[src/rtl/bin2bcd_seq_if.sv]
// Handshake and result bundle between the counter-side controller and the
// binary-to-BCD converter.
interface bin2bcd_seq_if #(
   parameter int WIDTH  = 28,
   parameter int DIGITS = 9
) ();
   logic                  start;
   logic [WIDTH-1:0]      bin_in;
   logic                  busy;
   logic                  done;
   logic [DIGITS*4-1:0]   bcd_out;
   logic [DIGITS-1:0]     digit_en;

   modport master (
      output start,
      output bin_in,
      input  busy,
      input  done,
      input  bcd_out,
      input  digit_en
   );

   modport slave (
      input  start,
      input  bin_in,
      output busy,
      output done,
      output bcd_out,
      output digit_en
   );
endinterface

[src/rtl/bin2bcd_seq.sv]
// Iterative shift-add-3 binary-to-BCD converter, one input bit per clock,
// with a leading-zero blanking mask for the display driver.
module bin2bcd_seq #(
   parameter int WIDTH  = 28,
   parameter int DIGITS = 9
) (
   input  logic          clk,
   input  logic          rst_n,
   bin2bcd_seq_if.slave  bus
);

   localparam int BCD_W = DIGITS * 4;
   localparam int CNT_W = (WIDTH > 1) ? $clog2(WIDTH) : 1;
   localparam logic [CNT_W-1:0] LAST_CNT = CNT_W'(WIDTH - 1);
   localparam logic [DIGITS-1:0] EN_RESET = {{(DIGITS-1){1'b0}}, 1'b1};

   typedef enum logic [1:0] {
      IDLE  = 2'd0,
      SHIFT = 2'd1,
      DONE  = 2'd2
   } state_t;

   // Correct every digit that would overflow past 9 when doubled.
   function automatic logic [BCD_W-1:0] add3_digits(input logic [BCD_W-1:0] bcd);
      logic [BCD_W-1:0] res;
      res = bcd;
      for (int i = 0; i < DIGITS; i++) begin
         if (bcd[i*4 +: 4] >= 4'd5) begin
            res[i*4 +: 4] = bcd[i*4 +: 4] + 4'd3;
         end else begin
            res[i*4 +: 4] = bcd[i*4 +: 4];
         end
      end
      return res;
   endfunction

   // Digit i is shown when it or any more significant digit is nonzero;
   // the units digit is always shown.
   function automatic logic [DIGITS-1:0] blank_mask(input logic [BCD_W-1:0] bcd);
      logic [DIGITS-1:0] en;
      logic              seen;
      seen = 1'b0;
      en   = {DIGITS{1'b0}};
      for (int i = DIGITS - 1; i >= 0; i--) begin
         seen  = seen | (bcd[i*4 +: 4] != 4'd0);
         en[i] = seen;
      end
      en[0] = 1'b1;
      return en;
   endfunction

   state_t              state_r, state_s;
   logic [WIDTH-1:0]    bin_shift_r, bin_shift_s;
   logic [BCD_W-1:0]    bcd_work_r, bcd_work_s;
   logic [BCD_W-1:0]    adj_s;
   logic [CNT_W-1:0]    cnt_r, cnt_s;
   logic [BCD_W-1:0]    bcd_out_r, bcd_out_s;
   logic [DIGITS-1:0]   digit_en_r, digit_en_s;
   logic                done_r, done_s;
   logic                busy_r, busy_s;

   // State register.
   always_ff @(posedge clk or negedge rst_n) begin
      if (!rst_n) begin
         state_r <= IDLE;
      end else begin
         state_r <= state_s;
      end
   end

   // Next-state, datapath and output-register next values.
   always_comb begin
      state_s     = state_r;
      bin_shift_s = bin_shift_r;
      bcd_work_s  = bcd_work_r;
      cnt_s       = cnt_r;
      bcd_out_s   = bcd_out_r;
      digit_en_s  = digit_en_r;
      done_s      = 1'b0;
      busy_s      = busy_r;
      adj_s       = add3_digits(bcd_work_r);

      case (state_r)
         IDLE: begin
            if (bus.start) begin
               bin_shift_s = bus.bin_in;
               bcd_work_s  = {BCD_W{1'b0}};
               cnt_s       = {CNT_W{1'b0}};
               busy_s      = 1'b1;
               state_s     = SHIFT;
            end else begin
               busy_s      = 1'b0;
            end
         end
         SHIFT: begin
            {bcd_work_s, bin_shift_s} = {adj_s, bin_shift_r} << 1;
            cnt_s  = cnt_r + CNT_W'(1);
            busy_s = 1'b1;
            if (cnt_r == LAST_CNT) begin
               state_s = DONE;
            end else begin
               state_s = SHIFT;
            end
         end
         DONE: begin
            // Final shift already happened; publish the result uncorrected.
            bcd_out_s  = bcd_work_r;
            digit_en_s = blank_mask(bcd_work_r);
            done_s     = 1'b1;
            busy_s     = 1'b0;
            state_s    = IDLE;
         end
         default: begin
            busy_s  = 1'b0;
            state_s = IDLE;
         end
      endcase
   end

   // Working registers and registered outputs.
   always_ff @(posedge clk or negedge rst_n) begin
      if (!rst_n) begin
         bin_shift_r <= {WIDTH{1'b0}};
         bcd_work_r  <= {BCD_W{1'b0}};
         cnt_r       <= {CNT_W{1'b0}};
         bcd_out_r   <= {BCD_W{1'b0}};
         digit_en_r  <= EN_RESET;
         done_r      <= 1'b0;
         busy_r      <= 1'b0;
      end else begin
         bin_shift_r <= bin_shift_s;
         bcd_work_r  <= bcd_work_s;
         cnt_r       <= cnt_s;
         bcd_out_r   <= bcd_out_s;
         digit_en_r  <= digit_en_s;
         done_r      <= done_s;
         busy_r      <= busy_s;
      end
   end

   assign bus.busy     = busy_r;
   assign bus.done     = done_r;
   assign bus.bcd_out  = bcd_out_r;
   assign bus.digit_en = digit_en_r;

endmodule

[src/flat_wrapper.sv]
// flat-port wrapper written by rule: the top's interface ports become plain ports
module bin2bcd_seq_flat 
#(
   parameter int WIDTH  = 28,
   parameter int DIGITS = 9
)
  (clk, rst_n, bus_start, bus_bin_in, bus_busy, bus_done, bus_bcd_out, bus_digit_en);
  bin2bcd_seq_if #(.WIDTH(WIDTH), .DIGITS(DIGITS)) bus_i ();
  input  logic clk;
  input  logic rst_n;
  input wire logic [$bits(bus_i.start)-1:0] bus_start;
  input wire logic [$bits(bus_i.bin_in)-1:0] bus_bin_in;
  output wire logic [$bits(bus_i.busy)-1:0] bus_busy;
  output wire logic [$bits(bus_i.done)-1:0] bus_done;
  output wire logic [$bits(bus_i.bcd_out)-1:0] bus_bcd_out;
  output wire logic [$bits(bus_i.digit_en)-1:0] bus_digit_en;
  assign bus_i.start = bus_start;
  assign bus_i.bin_in = bus_bin_in;
  assign bus_busy = bus_i.busy;
  assign bus_done = bus_i.done;
  assign bus_bcd_out = bus_i.bcd_out;
  assign bus_digit_en = bus_i.digit_en;
  bin2bcd_seq #(.WIDTH(WIDTH), .DIGITS(DIGITS)) u_core (.clk(clk), .rst_n(rst_n), .bus(bus_i));
endmodule
[config.mk]
export PLATFORM = ihp-sg13g2
export DESIGN_NAME = bin2bcd_seq_flat
export DESIGN_NICKNAME = d
export VERILOG_FILES = /design/src/rtl/bin2bcd_seq_if.sv /design/src/rtl/bin2bcd_seq.sv /design/src/flat_wrapper.sv
export SDC_FILE = /design/constraint.sdc
export NUM_CORES = 1
export LEC_CHECK = 0
export ABC_CLOCK_PERIOD_IN_PS = 1960
export BUFFER_PORTS_ARGS = -buffer_cell sg13g2_buf_2
export CORE_ASPECT_RATIO = 1.2
export CORE_MARGIN = 20
export CORE_UTILIZATION = 40
export DETAILED_ROUTE_END_ITERATION = 10
export PLACE_DENSITY_LB_ADDON = 0.12
export SLEW_MARGIN = 20
export SYNTH_ARGS = -nofsm -noshare
export SYNTH_HDL_FRONTEND = slang
export SYNTH_SLANG_ARGS = --single-unit
[constraint.sdc]
create_clock -name clk -period 1.96 [get_ports clk]
set_input_delay 0.294 -clock clk [delete_from_list [all_inputs] [get_ports clk]]
set_output_delay 0.294 -clock clk [all_outputs]
set_load 0.1 [all_outputs]
[ihp-sg13g2_excerpts/config.mk]
# Some lines of ihp-sg13g2/config.mk
# The design's config.mk overrides what is set with ?=.
export DONT_USE_CELLS += \
sg13g2_lgcp_1 \
sg13g2_sighold \
sg13g2_slgcp_1 \
sg13g2_dfrbp_2
export IO_PLACER_V ?= Metal2
export IO_PLACER_H ?= Metal3
export MIN_ROUTING_LAYER    ?= Metal2
export MAX_ROUTING_LAYER    ?= Metal5
[ihp-sg13g2_excerpts/tech.lef]
# Some lines of ihp-sg13g2/lef/sg13g2_tech.lef
LAYER Metal1
  TYPE ROUTING ;
  DIRECTION HORIZONTAL ;
  PITCH 0.42 ;
  WIDTH 0.16 ;
END Metal1
LAYER Metal2
  TYPE ROUTING ;
  DIRECTION VERTICAL ;
  PITCH 0.48 ;
  WIDTH 0.20 ;
END Metal2
LAYER Metal3
  TYPE ROUTING ;
  DIRECTION HORIZONTAL ;
  PITCH 0.42 ;
  WIDTH 0.20 ;
END Metal3
LAYER Metal4
  TYPE ROUTING ;
  DIRECTION VERTICAL ;
  PITCH 0.48 ;
  WIDTH 0.20 ;
END Metal4
LAYER Metal5
  TYPE ROUTING ;
  DIRECTION HORIZONTAL ;
  PITCH 0.42 ;
  WIDTH 0.20 ;
END Metal5
# Some lines of ihp-sg13g2/lef/sg13g2_stdcell.lef
SITE CoreSite
  CLASS CORE ;
  SIZE 0.48 BY 3.78 ;
END CoreSite
[ihp-sg13g2_excerpts/setRC.tcl]
# Some lines of ihp-sg13g2/setRC.tcl
# Resistance in kohm and capacitance in pF, per um of wire. Final timing uses extracted values instead.
set_layer_rc -layer Metal2 -resistance 2.53519E-03 -capacitance 1.69121E-04
set_layer_rc -layer Metal3 -resistance 1.54329E-03 -capacitance 1.82832E-04
set_layer_rc -layer Metal4 -resistance 6.31424E-04 -capacitance 1.66454E-04
set_layer_rc -layer Metal5 -resistance 6.84051E-04 -capacitance 8.57431E-05
set_wire_rc -signal -resistance 2.07259E-03 -capacitance 1.73072E-04
set_wire_rc -clock -resistance 2.48603E-03 -capacitance 1.44812E-04
[ihp-sg13g2_excerpts/cells.lib]
/* Excerpt of the cell library that the flow read, with its values unchanged. It holds, for a
   selection of cell families, the type with the most instances after synthesis (run 1). Some cells
   of the worst setup path after synthesis (run 1) are included. Delay tables are given for some
   arcs of that path. Everything else is left out. */
/* ihp-sg13g2/lib/sg13g2_stdcell_typ_1p20V_25C.lib */
library (sg13g2_stdcell_typ_1p20V_25C) {
  delay_model : table_lookup;
  capacitive_load_unit (1,pf);
  leakage_power_unit : "1pW";
  time_unit : "1ns";
  voltage_unit : "1V";
  input_threshold_pct_fall : 50;
  input_threshold_pct_rise : 50;
  nom_temperature : 25;
  nom_voltage : 1.2;
  output_threshold_pct_fall : 50;
  output_threshold_pct_rise : 50;
  slew_lower_threshold_pct_fall : 20;
  slew_lower_threshold_pct_rise : 20;
  slew_upper_threshold_pct_fall : 80;
  slew_upper_threshold_pct_rise : 80;
  operating_conditions (sg13g2_stdcell_typ_1p20V_25C) {
    process : 1;
    temperature : 25;
    voltage : 1.2;
  }
  lu_table_template (TIMING_DELAY_7x7ds1) {
    variable_1 : input_net_transition;
    variable_2 : total_output_net_capacitance;
  }
  cell (sg13g2_a22oi_1) {
    area : 10.8486;
    cell_leakage_power : 138.865;
    pin (Y) {
      direction : "output";
      function : "!((A1*A2)+(B1*B2))";
    }
    pin (A1) {
      direction : "input";
      capacitance : 0.00310361;
      rise_capacitance : 0.00308057;
      fall_capacitance : 0.00312665;
    }
    pin (A2) {
      direction : "input";
      capacitance : 0.00309569;
      rise_capacitance : 0.00314706;
      fall_capacitance : 0.00304433;
    }
    pin (B1) {
      direction : "input";
      capacitance : 0.00303787;
      rise_capacitance : 0.00317505;
      fall_capacitance : 0.0029007;
    }
    pin (B2) {
      direction : "input";
      capacitance : 0.00301539;
      rise_capacitance : 0.00307879;
      fall_capacitance : 0.002952;
    }
  }
  cell (sg13g2_dfrbpq_1) {
    area : 48.9888;
    cell_leakage_power : 510.516;
    pin (Q) {
      direction : "output";
      function : "IQ";
      timing () {
        related_pin : "CLK";
        timing_sense : non_unate;
        timing_type : rising_edge;
        cell_fall (TIMING_DELAY_7x7ds1) {
          index_1 ("0.0186, 0.0966, 0.174, 0.3294, 0.6408, 1.263, 2.5074");
          index_2 ("0.001, 0.0234, 0.039, 0.0648, 0.108, 0.18, 0.3");
          values ( \
            "0.154285, 0.209118, 0.243731, 0.300859, 0.396453, 0.555453, 0.820278", \
            "0.191894, 0.246853, 0.281603, 0.338701, 0.434144, 0.593605, 0.857955", \
            "0.217177, 0.272107, 0.306819, 0.363899, 0.459339, 0.618299, 0.883161", \
            "0.253708, 0.308658, 0.343414, 0.400468, 0.495945, 0.654813, 0.919667", \
            "0.304544, 0.359502, 0.394272, 0.451322, 0.546755, 0.705678, 0.97054", \
            "0.373717, 0.428682, 0.463415, 0.520528, 0.615938, 0.774976, 1.03977", \
            "0.460282, 0.51517, 0.549932, 0.607023, 0.702482, 0.861511, 1.12629" \
          );
        }
      }
    }
    pin (CLK) {
      direction : "input";
      capacitance : 0.00276968;
      rise_capacitance : 0.00296935;
      fall_capacitance : 0.00253673;
    }
    pin (D) {
      direction : "input";
      capacitance : 0.00141962;
      rise_capacitance : 0.00140953;
      fall_capacitance : 0.00142972;
    }
    pin (RESET_B) {
      direction : "input";
      capacitance : 0.00508666;
      rise_capacitance : 0.00509659;
      fall_capacitance : 0.00507838;
    }
    ff (IQ,IQN) {
      clear : "RESET_B'";
      clocked_on : "CLK";
      next_state : "D";
    }
  }
  cell (sg13g2_mux2_1) {
    area : 18.144;
    cell_leakage_power : 246.339;
    pin (X) {
      direction : "output";
      function : "(!S*A0)+(S*A1)";
    }
    pin (A0) {
      direction : "input";
      capacitance : 0.00278055;
      rise_capacitance : 0.00282301;
      fall_capacitance : 0.00273808;
    }
    pin (A1) {
      direction : "input";
      capacitance : 0.00288461;
      rise_capacitance : 0.0029269;
      fall_capacitance : 0.00284232;
    }
    pin (S) {
      direction : "input";
      capacitance : 0.00505031;
      rise_capacitance : 0.00509659;
      fall_capacitance : 0.00500403;
    }
  }
  cell (sg13g2_nand2_1) {
    area : 7.2576;
    cell_leakage_power : 81.2456;
    pin (Y) {
      direction : "output";
      function : "!(A*B)";
    }
    pin (A) {
      direction : "input";
      capacitance : 0.00288593;
      rise_capacitance : 0.00292764;
      fall_capacitance : 0.00284422;
    }
    pin (B) {
      direction : "input";
      capacitance : 0.00297812;
      rise_capacitance : 0.00309603;
      fall_capacitance : 0.0028602;
    }
  }
  cell (sg13g2_nand4_1) {
    area : 10.8864;
    pin (Y) {
      direction : "output";
      function : "!(A*B*C*D)";
      timing () {
        related_pin : "A";
        timing_sense : negative_unate;
        timing_type : combinational;
        cell_fall (TIMING_DELAY_7x7ds1) {
          index_1 ("0.0186, 0.0966, 0.174, 0.3294, 0.6408, 1.263, 2.5074");
          index_2 ("0.001, 0.0234, 0.039, 0.0648, 0.108, 0.18, 0.3");
          values ( \
            "0.0571422, 0.23621, 0.358715, 0.560983, 0.899797, 1.46363, 2.40448", \
            "0.0832838, 0.269501, 0.392465, 0.595222, 0.934148, 1.49842, 2.43911", \
            "0.101703, 0.302745, 0.426483, 0.629321, 0.968394, 1.53301, 2.47339", \
            "0.128065, 0.362824, 0.492718, 0.69756, 1.03638, 1.60097, 2.54196", \
            "0.166688, 0.458366, 0.607765, 0.829731, 1.17673, 1.74079, 2.68016", \
            "0.222943, 0.598115, 0.783269, 1.04512, 1.43144, 2.02012, 2.9652", \
            "0.306275, 0.798252, 1.03454, 1.36326, 1.83016, 2.50546, 3.51282" \
          );
        }
      }
    }
    pin (A) {
      direction : "input";
      capacitance : 0.00287103;
      rise_capacitance : 0.00290247;
      fall_capacitance : 0.00283958;
    }
    pin (B) {
      direction : "input";
      capacitance : 0.00301034;
      rise_capacitance : 0.00310698;
      fall_capacitance : 0.00291369;
    }
    pin (C) {
      direction : "input";
      capacitance : 0.00302907;
      rise_capacitance : 0.00313842;
      fall_capacitance : 0.00291972;
    }
    pin (D) {
      direction : "input";
      capacitance : 0.00299934;
      rise_capacitance : 0.00312127;
      fall_capacitance : 0.00287742;
    }
  }
  cell (sg13g2_nor3_2) {
    area : 16.3296;
    pin (Y) {
      direction : "output";
      function : "!(A+B+C)";
      timing () {
        related_pin : "A";
        timing_sense : negative_unate;
        timing_type : combinational;
        cell_rise (TIMING_DELAY_7x7ds1) {
          index_1 ("0.0186, 0.0966, 0.174, 0.3294, 0.6408, 1.263, 2.5074");
          index_2 ("0.001, 0.0468, 0.078, 0.1296, 0.216, 0.36, 0.6");
          values ( \
            "0.0698204, 0.274513, 0.411829, 0.638429, 1.01783, 1.65016, 2.70379", \
            "0.0948904, 0.301871, 0.439684, 0.66699, 1.04692, 1.67923, 2.73304", \
            "0.109775, 0.323608, 0.461461, 0.688967, 1.06903, 1.70201, 2.75691", \
            "0.128533, 0.362803, 0.502901, 0.731004, 1.11134, 1.74478, 2.79978", \
            "0.149125, 0.428172, 0.57874, 0.814054, 1.19694, 1.83053, 2.88534", \
            "0.168562, 0.527175, 0.698296, 0.957682, 1.35908, 2.00138, 3.05584", \
            "0.199321, 0.666973, 0.881741, 1.18385, 1.63132, 2.31513, 3.39595" \
          );
        }
      }
    }
    pin (A) {
      direction : "input";
      capacitance : 0.00575969;
      rise_capacitance : 0.00569391;
      fall_capacitance : 0.00582547;
    }
    pin (B) {
      direction : "input";
      capacitance : 0.0057518;
      rise_capacitance : 0.00575015;
      fall_capacitance : 0.00575344;
    }
    pin (C) {
      direction : "input";
      capacitance : 0.00557185;
      rise_capacitance : 0.00574315;
      fall_capacitance : 0.00540054;
    }
  }
  cell (sg13g2_o21ai_1) {
    area : 9.072;
    cell_leakage_power : 126.64;
    pin (Y) {
      direction : "output";
      function : "!((A1+A2)*B1)";
    }
    pin (A1) {
      direction : "input";
      capacitance : 0.00337155;
      rise_capacitance : 0.00346418;
      fall_capacitance : 0.00327892;
    }
    pin (A2) {
      direction : "input";
      capacitance : 0.0033406;
      rise_capacitance : 0.00352754;
      fall_capacitance : 0.00315366;
    }
    pin (B1) {
      direction : "input";
      capacitance : 0.00320963;
      rise_capacitance : 0.00329962;
      fall_capacitance : 0.00311964;
    }
  }
}
* Use of the excerpt's cells after synthesis (run 1)
Instances and area:
- dfrbpq_1 | count 117, total area 5731.7 µm²
- o21ai_1 | count 80, total area 725.8 µm²
- nand2_1 | count 62, total area 450.0 µm²
- a22oi_1 | count 44, total area 477.3 µm²
- mux2_1 | count 36, total area 653.2 µm²
- nand4_1 | count 2, total area 21.8 µm²
- nor3_2 | count 1, total area 16.3 µm²
- types not in the excerpt (21) | count 195, total area 1825.3 µm²
- total | count 537, total area 9901.3 µm²

* Slew, load and delay along the worst setup path after synthesis (run 1)
Ideal clock, no wire load.
Start of the path: path kind register -> register, launch clock arrival 0.0000 ns
Arcs:
- dfrbpq_1 | arc CLK -> Q, transitions rise -> fall, input slew 0.0000 ns, output load 0.0168 pF, arc delay 0.1839 ns
- buf_16 | arc A -> X, transitions fall -> fall, input slew 0.0597 ns, output load 0.0264 pF, arc delay 0.0872 ns
- nor4_2 | arc B -> Y, transitions fall -> rise, input slew 0.0223 ns, output load 0.0090 pF, arc delay 0.1555 ns
- nand4_1 | arc A -> Y, transitions rise -> fall, input slew 0.1400 ns, output load 0.0117 pF, arc delay 0.1868 ns
- nor3_2 | arc A -> Y, transitions fall -> rise, input slew 0.1751 ns, output load 0.0061 pF, arc delay 0.1338 ns
- a22oi_1 | arc B1 -> Y, transitions rise -> fall, input slew 0.0849 ns, output load 0.0014 pF, arc delay 0.0632 ns
End of the path: arrival time 0.8104 ns, data required time 1.8336 ns, slack 1.0232 ns

==> out/results.tsv, run 1 <==
metric	value	unit
tns	0	ns
drive_above_1_share	0.199	
wirelength	18.5	mm
top_layer_used	Metal4	
final_max_slew_viol_count	0	
hp-class	input pin to flip-flop	
drc	0	
synth-seq-cells	117	
yosysSeqAreaShare	0.579	
synth.distinct_cells	28	
multi_input_area	3490	um^2
vias	4243	
initial_core_util	0.416	
gp_congestion	0.511	
drt-pass1-iter-count	4	
netlist_area	9900	um^2
layout-area-overhead-vs-synth	21.5	%
power.leakage	818	nW
numCtsBuffers	49	
n_fill_cell	1341	
period_minus_slack	1.36	ns
yosysWarnings	1	
grt_pass1_wl	29.1	mm
cts_tree	done	
post-cts-setup-buffers	0	
postSynthAreaPerCell	18.4	um^2
core_area	23800	um^2
finClkSkew	0.00817	ns
wl_per_cell	27.3	um
nets	700	
pwr-share-seq	0.468	
metal2_length	10.1	mm
worst_slew_pin_slew	0.353	ns
grt_max_degree	17	
internal_power	7.35	mW
vias_per_cell	6.26	
cts.clk_slew.worst_paths	0.02	ns
post-route-period-util	0.692	
drv_fanout	1	
setup_viol	0	
taps	0	
fmax	738	MHz
synth_top_area_frac	0.579	
route.metal3.wl	8.21	mm
clock_power_share	0.338	
ir_drop	12.6	mV
synthTopCellsByArea	dfrbpq_1 58%, o21ai_1 7.3%, mux2_1 6.6%, a22oi_1 4.8%, nand2_1 4.5%	
wl_metal4	228	um
hold_viol	0	
placed_cells	618	
powerDensity	832	nW/um^2
slew_headroom	0.859	
comb_power_share	0.194	
violations	max-fanout violations	
die_h	212	um
ys.flop_type	dfrbpq_1	
ant_nets	0	
grt_usage	0.0640	
crit_type	flip-flop to flip-flop	
postCtsHoldBufs	0	
syn_inst	537	
status	finished, violations left	
start_kind	flip-flop	
syn-num-nets	568	
end_kind	flip-flop	
die_w	184	um
cts_sinks	117	
rsz0062_at_grt	false	
cp_data_required_time	2.19	ns
cts-root-buf	buf_8	
pin_count	78	
dp.final_hpwl	13.3	mm
switchingPower	2.66	mW
synth_top_area_cell	dfrbpq_1	
io_buffers	76	
cts_buffer_depth	3	
rows	44	
crit_fanout	8	
clk_latency	0.36	ns
grt_antenna_before_repair	0	
seqCellArea	5730	um^2
maxCapViolCount	0	
arrival	1.58	ns
synth_commonest_cells	117 x dfrbpq_1, 80 x o21ai_1, 62 x nand2_1, 44 x a22oi_1, 36 x mux2_1	
n_antenna_cell	0	
overflow	0	
grt_pass1_vias	4436	
sw_frac_of_total	0.266	
stdcell_count	678	
htree_levels	5	
finalPower	10.0	mW
cts_resized	0	
drt_iter0_markers	151	
die-area	39000	um^2
synth_most_common_cell	dfrbpq_1	
metrics by stage:
step | utilization | setup WS, ns | hold WS, ns | cell area [um^2]
after global placement | 0.440 | 0.626 | 0.273 | 10500
after global routing | 0.506 | 0.433 | 0.113 | 12000
after CTS | 0.506 | 0.592 | 0.128 | 12000
after detailed placement | 0.440 | 0.599 | 0.277 | 10500
after floorplan | - | 1.02 | 0.263 | 9900
final | 0.506 | 0.604 | 0.142 | 12000
layer usage:
metal / global-route usage / vias up
Metal5: 0 / -
Metal4: 0 / 0
Metal3: 0.103 / 59
Metal2: 0.160 / 1963
Metal1: - / 2221
path summary, 6_finish.rpt:
| path | start | end | slack [ns] | cells after the start |
|---|---|---|---|---|
| worst max-delay path | u_core.state_r[0]$_DFFE_PN0P_ | u_core.bcd_work_r[9]$_DFFE_PN0P_ | 0.60 | 6 |
| worst min-delay path | bus_bin_in[9] | u_core.bin_shift_r[9]$_DFFE_PN0P_ | 0.14 | 3 |
| worst max register to register | u_core.state_r[0]$_DFFE_PN0P_ | u_core.bcd_work_r[9]$_DFFE_PN0P_ | 0.60 | 6 |
| worst min register to register | u_core.bin_shift_r[11]$_DFFE_PN0P_ | u_core.bin_shift_r[11]$_DFFE_PN0P_ | 0.28 | 2 |
| max in group asynchronous | rst_n | u_core.bus.bcd_out[34]$_DFFE_PN0P_ | 1.22 | 3 |
| min in group asynchronous | rst_n | u_core.bin_shift_r[19]$_DFFE_PN0P_ | 0.19 | 1 |
kinds of logic after synthesis:
family | after synthesis | synth area share
buf+inv | 75 | 0.0682
mux | 38 | 0.0700
xor+xnor | 8 | 0.0117
flops | 117 | 0.579
other cells | 1 | 0.000733
compound gates | 144 | 0.141
simple gates | 154 | 0.130
power groups by stage:
stage | Combinational [mW] | Clock [mW] | Sequential [mW]
4_1_cts | 1.95 | 3.41 | 4.69
3_5_place_dp | 1.94 | 0 | 4.72
2_1_floorplan | 1.44 | 0 | 4.82
3_3_place_gp | 1.90 | 0 | 4.69
5_1_grt | 2.14 | 3.55 | 4.77
6_report | 1.94 | 3.38 | 4.69
critical path, cell delays in order (launching register included):
cell and delay [ns]:
dfrbpq_1 0.21, buf_1 0.16, o21ai_1 0.28, buf_1 0.21, buf_1 0.21, nand2_1 0.10
o21ai_1 0.05
layout by cell type, fill, tap and decap left out:
cell / count
inv_1: 31
buf_8: 33
mux2_1: 36
tiehi: 1
nor3_1: 12
nand2_1: 62
xnor2_1: 3
nor4_2: 3
a21o_1: 3
o21ai_1: 80
a22oi_1: 44
mux2_2: 2
or2_1: 7
buf_1: 57
nor2b_1: 6
a21oi_1: 17
xor2_1: 5
nand3_1: 11
dfrbpq_1: 117
nor4_1: 3
and2_1: 4
nor2_2: 1
nor2_1: 32
buf_2: 79
nand2b_1: 10
nor3_2: 1
nand4_1: 2
buf_16: 16
flip-flops by register name (all words and copies together), names as in the netlist:
name,flops
u_core.bcd_work_r,36
u_core.bin_shift_r,28
u_core.bus.bcd_out,36
u_core.bus.busy,1
u_core.bus.digit_en,8
u_core.bus.done,1
u_core.cnt_r,5
u_core.state_r,2
layout make-up:
type	count	area share
flip-flops and latches	117	0.476
multi-input cells	344	0.290
repair buffers	136	0.0940
tie cells	1	0.000603
clock buffers	49	0.125
inverters	20	0.00905
clock inverters	11	0.00498
Power figures use the tool's default switching activity.
==> inputs of run 2 (changes only) <==
--- a/config.mk
+++ b/config.mk
@@ -5,7 +5,7 @@
 export SDC_FILE = /design/constraint.sdc
 export NUM_CORES = 1
 export LEC_CHECK = 0
-export ABC_CLOCK_PERIOD_IN_PS = 1960
+export ABC_CLOCK_PERIOD_IN_PS = 1100
 export BUFFER_PORTS_ARGS = -buffer_cell sg13g2_buf_2
 export CORE_ASPECT_RATIO = 1.2
 export CORE_MARGIN = 20
==> constraint.sdc (replaced) <==
create_clock -name clk -period 1.1 [get_ports clk]
set_input_delay 0.165 -clock clk [delete_from_list [all_inputs] [get_ports clk]]
set_output_delay 0.165 -clock clk [all_outputs]
set_load 0.1 [all_outputs]
==> run 2 against run 1 <==
- the run still ends with max-fanout violations unresolved
- clock skew down 0.0032 ns
- critical endpoint is now u_core.bus.bcd_out[19]$_DFFE_PN0P_
- critical path type unchanged
- via count increased by 2.8%
- global-route usage increased by 0.068 points
- wire length is essentially flat
- first-iteration DRC count rose by 49%
==> out/results.tsv, run 2 (same netlist as run 1, synthesis figures left out) <==
metric	value	unit	change
status	finished, violations left		unchanged
violations	max-fanout violations		unchanged
critical_path.top_delay_family	buffers and inverters		unchanged
cts.clk_slew.worst_paths	0.02	ns	about the same
nets	744		was 700
cpMostUsedCell	buf_1		unchanged
dp.final_hpwl	13.8	mm	was 13.3 mm
dp_slack	-0.123	ns	was 0.599 ns
fmax	969	MHz	was 738 MHz
gp_congestion	0.508		was 0.511
hold-worst-slack	0.0194	ns	was 0.142 ns
drv_fanout	1		unchanged
cp_num_buf_inv	3		unchanged
drt_iter0_markers	225		was 151
grt_antenna_before_repair	0		unchanged
finClkSkew	0.00501	ns	was 0.00817 ns
die-area	39000	um^2	unchanged
holdPathStages	3		unchanged
hp-class	input pin to flip-flop		unchanged
cts_sinks	117		unchanged
ant_nets	0		unchanged
end_kind	flip-flop		unchanged
taps	0		unchanged
cts-root-buf	buf_8		unchanged
htree_levels	5		unchanged
vias	4362		was 4243
final_max_slew_viol_count	0		unchanged
crit_cells	5		was 6
grt_usage	0.0647		was 0.0640
drive_above_1_share	0.229		was 0.199
vias_per_cell	6.04		was 6.26
cp_slowest_stage_delay	0.22	ns	was 0.28 ns
initial_core_util	0.416		unchanged
rsz0062_at_grt	false		unchanged
crit_fanout	8		unchanged
io_buffers	76		unchanged
worst_slew_pin_slew	0.270	ns	was 0.353 ns
cp_data_required_time	1.34	ns	was 2.19 ns
die_h	212	um	unchanged
n_antenna_cell	0		unchanged
cts_buffer_depth	3		unchanged
powerDensity	1430	nW/um^2	was 832 nW/um^2
pin_count	78		unchanged
hold_viol	0		unchanged
maxCapViolCount	0		unchanged
final_common_cell	dfrbpq_1		unchanged
grt_pass1_vias	4563		was 4436
worstPathCellList	nand2b_1 > buf_1 > buf_1 > buf_2 > mux2_1		was buf_1 > o21ai_1 > buf_1 > buf_1 > nand2_1 > o21ai_1
power.leakage	792	nW	was 818 nW
layout_setup_ws	0.0675	ns	was 0.604 ns
wl_per_cell	25.6	um	was 27.3 um
crit_type	flip-flop to flip-flop		unchanged
drc	0		unchanged
core_area	23800	um^2	unchanged
layout-area-overhead-vs-synth	27.4	%	was 21.5%
slowest_stage	dfrbpq_2		was o21ai_1
cts_tree	done		unchanged
arrival	1.28	ns	was 1.58 ns
setup_viol	0		unchanged
start_kind	flip-flop		unchanged
die_w	184	um	unchanged
period_minus_slack	1.03	ns	was 1.36 ns
ir_drop	21.6	mV	was 12.6 mV
slew_headroom	0.892		was 0.859
numCtsBuffers	49		unchanged
wirelength	18.5	mm	about the same
overflow	0		unchanged
clk_latency	0.36	ns	about the same
final_cell_mix	116 x dfrbpq_1, 93 x buf_2, 80 x o21ai_1		was 117 x dfrbpq_1, 80 x o21ai_1, 79 x buf_2
final_util	0.530		was 0.506
rows	44		unchanged
reg2reg_depth	5		was 6
grt_max_degree	17		unchanged
post-route-period-util	0.939		was 0.692
grt_pass1_wl	29.4	mm	was 29.1 mm
drt-pass1-iter-count	4		unchanged
==> run 2: changes by cell type in the layout (fill, tap and decap cells not counted), sizes merged <==
cell and delta:
dlygate4sd3 +7, buf +37
==> run 2: final cells by class <==
class                      instances  area, um^2
inverter                          20         109
fill                            1310       11200
clock inverter                    11        59.9
clock buffer                      49        1500
tie                                1        7.26
timing repair buffer             180        1710
multi-input combinational        344        3490
sequential                       117        5730
==> run 2: worst paths after layout <==
path | from | end | slack (ns)
max in group asynchronous | rst_n | u_core.bcd_work_r[18]$_DFFE_PN0P_ | 0.60
setup / recovery | u_core.state_r[0]$_DFFE_PN0P_ | u_core.bus.bcd_out[19]$_DFFE_PN0P_ | 0.07
hold reg to reg | u_core.bin_shift_r[10]$_DFFE_PN0P_ | u_core.bin_shift_r[10]$_DFFE_PN0P_ | 0.28
setup reg to reg | u_core.state_r[0]$_DFFE_PN0P_ | u_core.bus.bcd_out[19]$_DFFE_PN0P_ | 0.07
min in group asynchronous | rst_n | u_core.bin_shift_r[8]$_DFFE_PN0P_ | 0.08
hold / removal | bus_bin_in[18] | u_core.bin_shift_r[18]$_DFFE_PN0P_ | 0.02
==> run 2: power by group <==
| group | switching, mW | total (mW) | internal [mW] |
|---|---|---|---|
| sequential | 0.596 | 8.09 | 7.50 |
| clock | 1.65 | 5.98 | 4.33 |
| combinational | 2.49 | 4.00 | 1.51 |
==> run 2: per-layer routing <==
metal / share of wire / wire length, um / GRT usage
Metal2: 0.53 / 9860 / 0.165
Metal3: 0.45 / 8300 / 0.101
Metal4: 0.018 / 341 / 0
Metal5: 0 / 0 / 0
==> run 2: per-stage QoR <==
step / instance area (um^2) / cells / TNS (ns) / power (mW)
global route: 12600 / 722 / 0 / 18.8
CTS: 12600 / 721 / 0 / 18.2
detailed placement: 10900 / 654 / -0.412 / 12.1
finish: 12600 / 722 / 0 / 18.1
global placement: 10900 / 653 / 0 / 12.0
floorplan: 9900 / 537 / 0 / 11.1
==> run 2: repair_timing <==
| item | 4_1_cts | 5_1_grt |
|---|---|---|
| setup endpoints to repair | 8 | 3 |
| gates cloned | 0 | 0 |
| endpoints found under the hold margin | 6 | 1 |
| hold buffers | 6 | 1 |
| setup buffers | 1 | 0 |
| resized for setup | 2 | 1 |
==> run 2: worst min-delay path: stages <==
cell     delay, ns
buf_2         0.06
a22oi_1       0.06
o21ai_1       0.06
==> inputs of run 3 (changes only) <==
--- a/config.mk
+++ b/config.mk
@@ -6,9 +6,9 @@
 export NUM_CORES = 1
 export LEC_CHECK = 0
 export ABC_CLOCK_PERIOD_IN_PS = 1100
-export BUFFER_PORTS_ARGS = -buffer_cell sg13g2_buf_2
+export BUFFER_PORTS_ARGS = -buffer_cell sg13g2_buf_1
 export CORE_ASPECT_RATIO = 1.2
-export CORE_MARGIN = 20
+export CORE_MARGIN = 35
 export CORE_UTILIZATION = 40
 export DETAILED_ROUTE_END_ITERATION = 10
 export PLACE_DENSITY_LB_ADDON = 0.12
==> run 3 against run 2 <==
- the run still ends with max-fanout violations unresolved
- non-clock buffer count increased by 10
- clock power increased by 1%
- register-to-register slack improved by 0.05 ns
- design area increased by 2.2%
- hold slack got worse by 0.00053 ns
- cell count increased by 1.4%
- die area increased by 33%
- via count increased by 0.30%
- critical path depth unchanged
- sequential share of layout area decreased by 0.99 points
- critical path type unchanged
- critical endpoint is now u_core.bus.bcd_out[8]$_DFFE_PN0P_
==> out/results.tsv, run 3 (same netlist as run 1, synthesis figures left out) <==
metric	value	unit	change
crit_type	flip-flop to flip-flop		unchanged
status	finished, violations left		unchanged
cts-root-buf	buf_8		unchanged
n_fill_cell	1274		was 1310
setup_viol	0		unchanged
taps	0		unchanged
tns	0	ns	unchanged
drc	0		unchanged
drv_fanout	1		unchanged
hp-class	input pin to flip-flop		unchanged
cts_sinks	117		unchanged
grt_antenna_before_repair	0		unchanged
ir_drop	15.3	mV	was 21.6 mV
die-area	51800	um^2	was 39000 um^2
io_buffers	76		unchanged
comb_power_share	0.222		was 0.221
drive_above_1_share	0.197		was 0.229
grt_max_degree	17		unchanged
maxCapViolCount	0		unchanged
arrival	1.22	ns	was 1.28 ns
gp_congestion	0.514		was 0.508
powerDensity	1410	nW/um^2	was 1430 nW/um^2
switchingPower	4.80	mW	was 4.74 mW
worst_slew_pin_slew	0.320	ns	was 0.270 ns
cts_tree	done		unchanged
htree_levels	5		unchanged
wl_per_cell	27.5	um	was 25.6 um
slew_headroom	0.873		was 0.892
rsz0062_at_grt	false		unchanged
grt_pass1_vias	4623		was 4563
start_kind	flip-flop		unchanged
period_minus_slack	0.981	ns	was 1.03 ns
ant_nets	0		unchanged
die_w	214	um	was 184 um
crit_fanout	8		unchanged
fmax	1020	MHz	was 969 MHz
n_antenna_cell	0		unchanged
overflow	0		unchanged
cts.clk_slew.worst_paths	0.02	ns	about the same
numCtsBuffers	49		unchanged
internal_power	13.4	mW	was 13.3 mW
layout-area-overhead-vs-synth	30.2	%	was 27.4%
pin_count	78		unchanged
pwr-share-seq	0.446		was 0.448
grt_pass1_wl	30.9	mm	was 29.4 mm
power.leakage	791	nW	was 792 nW
vias	4375		was 4362
sw_frac_of_total	0.264		was 0.262
die_h	242	um	was 212 um
clock_power_share	0.332		was 0.331
wirelength	20.1	mm	was 18.5 mm
drt_iter0_markers	173		was 225
final_common_cell	dfrbpq_1		unchanged
final_util	0.540		was 0.530
clk_latency	0.37	ns	was 0.36 ns
post-route-period-util	0.892		was 0.939
rows	44		unchanged
hold_viol	0		unchanged
grt_usage	0.0519		was 0.0647
core_area	23900	um^2	was 23800 um^2
cp_data_required_time	1.34	ns	about the same
end_kind	flip-flop		unchanged
final_max_slew_viol_count	0		unchanged
violations	max-fanout violations		unchanged
vias_per_cell	5.98		was 6.04
final_cell_mix	117 x dfrbpq_1, 88 x buf_1, 80 x o21ai_1		was 116 x dfrbpq_1, 93 x buf_2, 80 x o21ai_1
nets	754		was 744
cts_buffer_depth	3		unchanged
dp.final_hpwl	14.9	mm	was 13.8 mm
drt-pass1-iter-count	4		unchanged
finClkSkew	0.0108	ns	was 0.00501 ns
initial_core_util	0.415		was 0.416
==> run 3: cell types whose count changed in the layout (fill, tap and decap cells not counted), sizes merged <==
| cell | change |
|---|---|
| dlygate4sd3 | +8 |
| buf | +2 |
==> run 3: worst paths after layout <==
check                                              startpoint                            endpoint  slack (ns)  cells past startpoint
min in group asynchronous                               rst_n         u_core.cnt_r[1]$_DFFE_PN0P_        0.33                      2
setup / recovery                u_core.state_r[0]$_DFFE_PN0P_   u_core.bus.bcd_out[8]$_DFFE_PN0P_        0.12                      5
hold reg to reg            u_core.bin_shift_r[10]$_DFFE_PN0P_  u_core.bin_shift_r[10]$_DFFE_PN0P_        0.28                      2
setup reg to reg                u_core.state_r[0]$_DFFE_PN0P_   u_core.bus.bcd_out[8]$_DFFE_PN0P_        0.12                      5
hold / removal                                 bus_bin_in[13]  u_core.bin_shift_r[13]$_DFFE_PN0P_        0.02                      3
max in group asynchronous                               rst_n   u_core.bin_shift_r[5]$_DFFE_PN0P_        0.60                      3
==> run 3: per-stage QoR <==
step                setup WS, ns  hold WS [ns]  power, mW  instance area, um^2  instances
finish                     0.119        0.0188       18.2                12900        732
floorplan                  0.163         0.262       11.1                 9900        537
global route             0.00876      0.000896       19.0                12900        732
detailed placement        0.0475         0.277       12.1                11000        655
CTS                       0.0394       0.00159       18.3                12800        727
global placement          0.0907         0.274       12.1                11000        655
==> run 3: final cells by class <==
type / instances / area (um^2) / area share
Timing Repair Buffer: 190 / 1980 / 0.154
Tie cell: 1 / 7.26 / 0.000563
Clock buffer: 49 / 1500 / 0.117
Sequential cell: 117 / 5730 / 0.445
Multi-Input combinational cell: 344 / 3490 / 0.271
Inverter: 20 / 109 / 0.00845
Clock inverter: 11 / 59.9 / 0.00465
==> run 3: power by group through the flow <==
| stage | Combinational (mW) | Sequential [mW] | Clock, mW |
|---|---|---|---|
| 3_3_place_gp | 3.94 | 8.12 | 0 |
| 5_1_grt | 4.45 | 8.22 | 6.33 |
| 3_5_place_dp | 3.99 | 8.14 | 0 |
| 4_1_cts | 4.04 | 8.11 | 6.10 |
| 6_report | 4.03 | 8.10 | 6.04 |
| 2_1_floorplan | 2.56 | 8.58 | 0 |
==> run 3: worst max-delay path: stages (launching register included) <==
cell      delay, ns
dfrbpq_1       0.23
nand2b_1       0.13
buf_8          0.10
buf_8          0.08
buf_2          0.13
mux2_1         0.19
==> run 3: repair_timing <==
item	in CTS	in global routing
hold endpoints to repair	12	3
setup endpoints to repair	0	36
hold buffers	12	3
resized for setup	0	7
setup buffers	0	2
==> run 3: per-layer routing <==
metal | wire (um) | global-route usage
Metal4 | 236 | 0
Metal2 | 11000 | 0.127
Metal3 | 8930 | 0.0846
Metal5 | 0 | 0
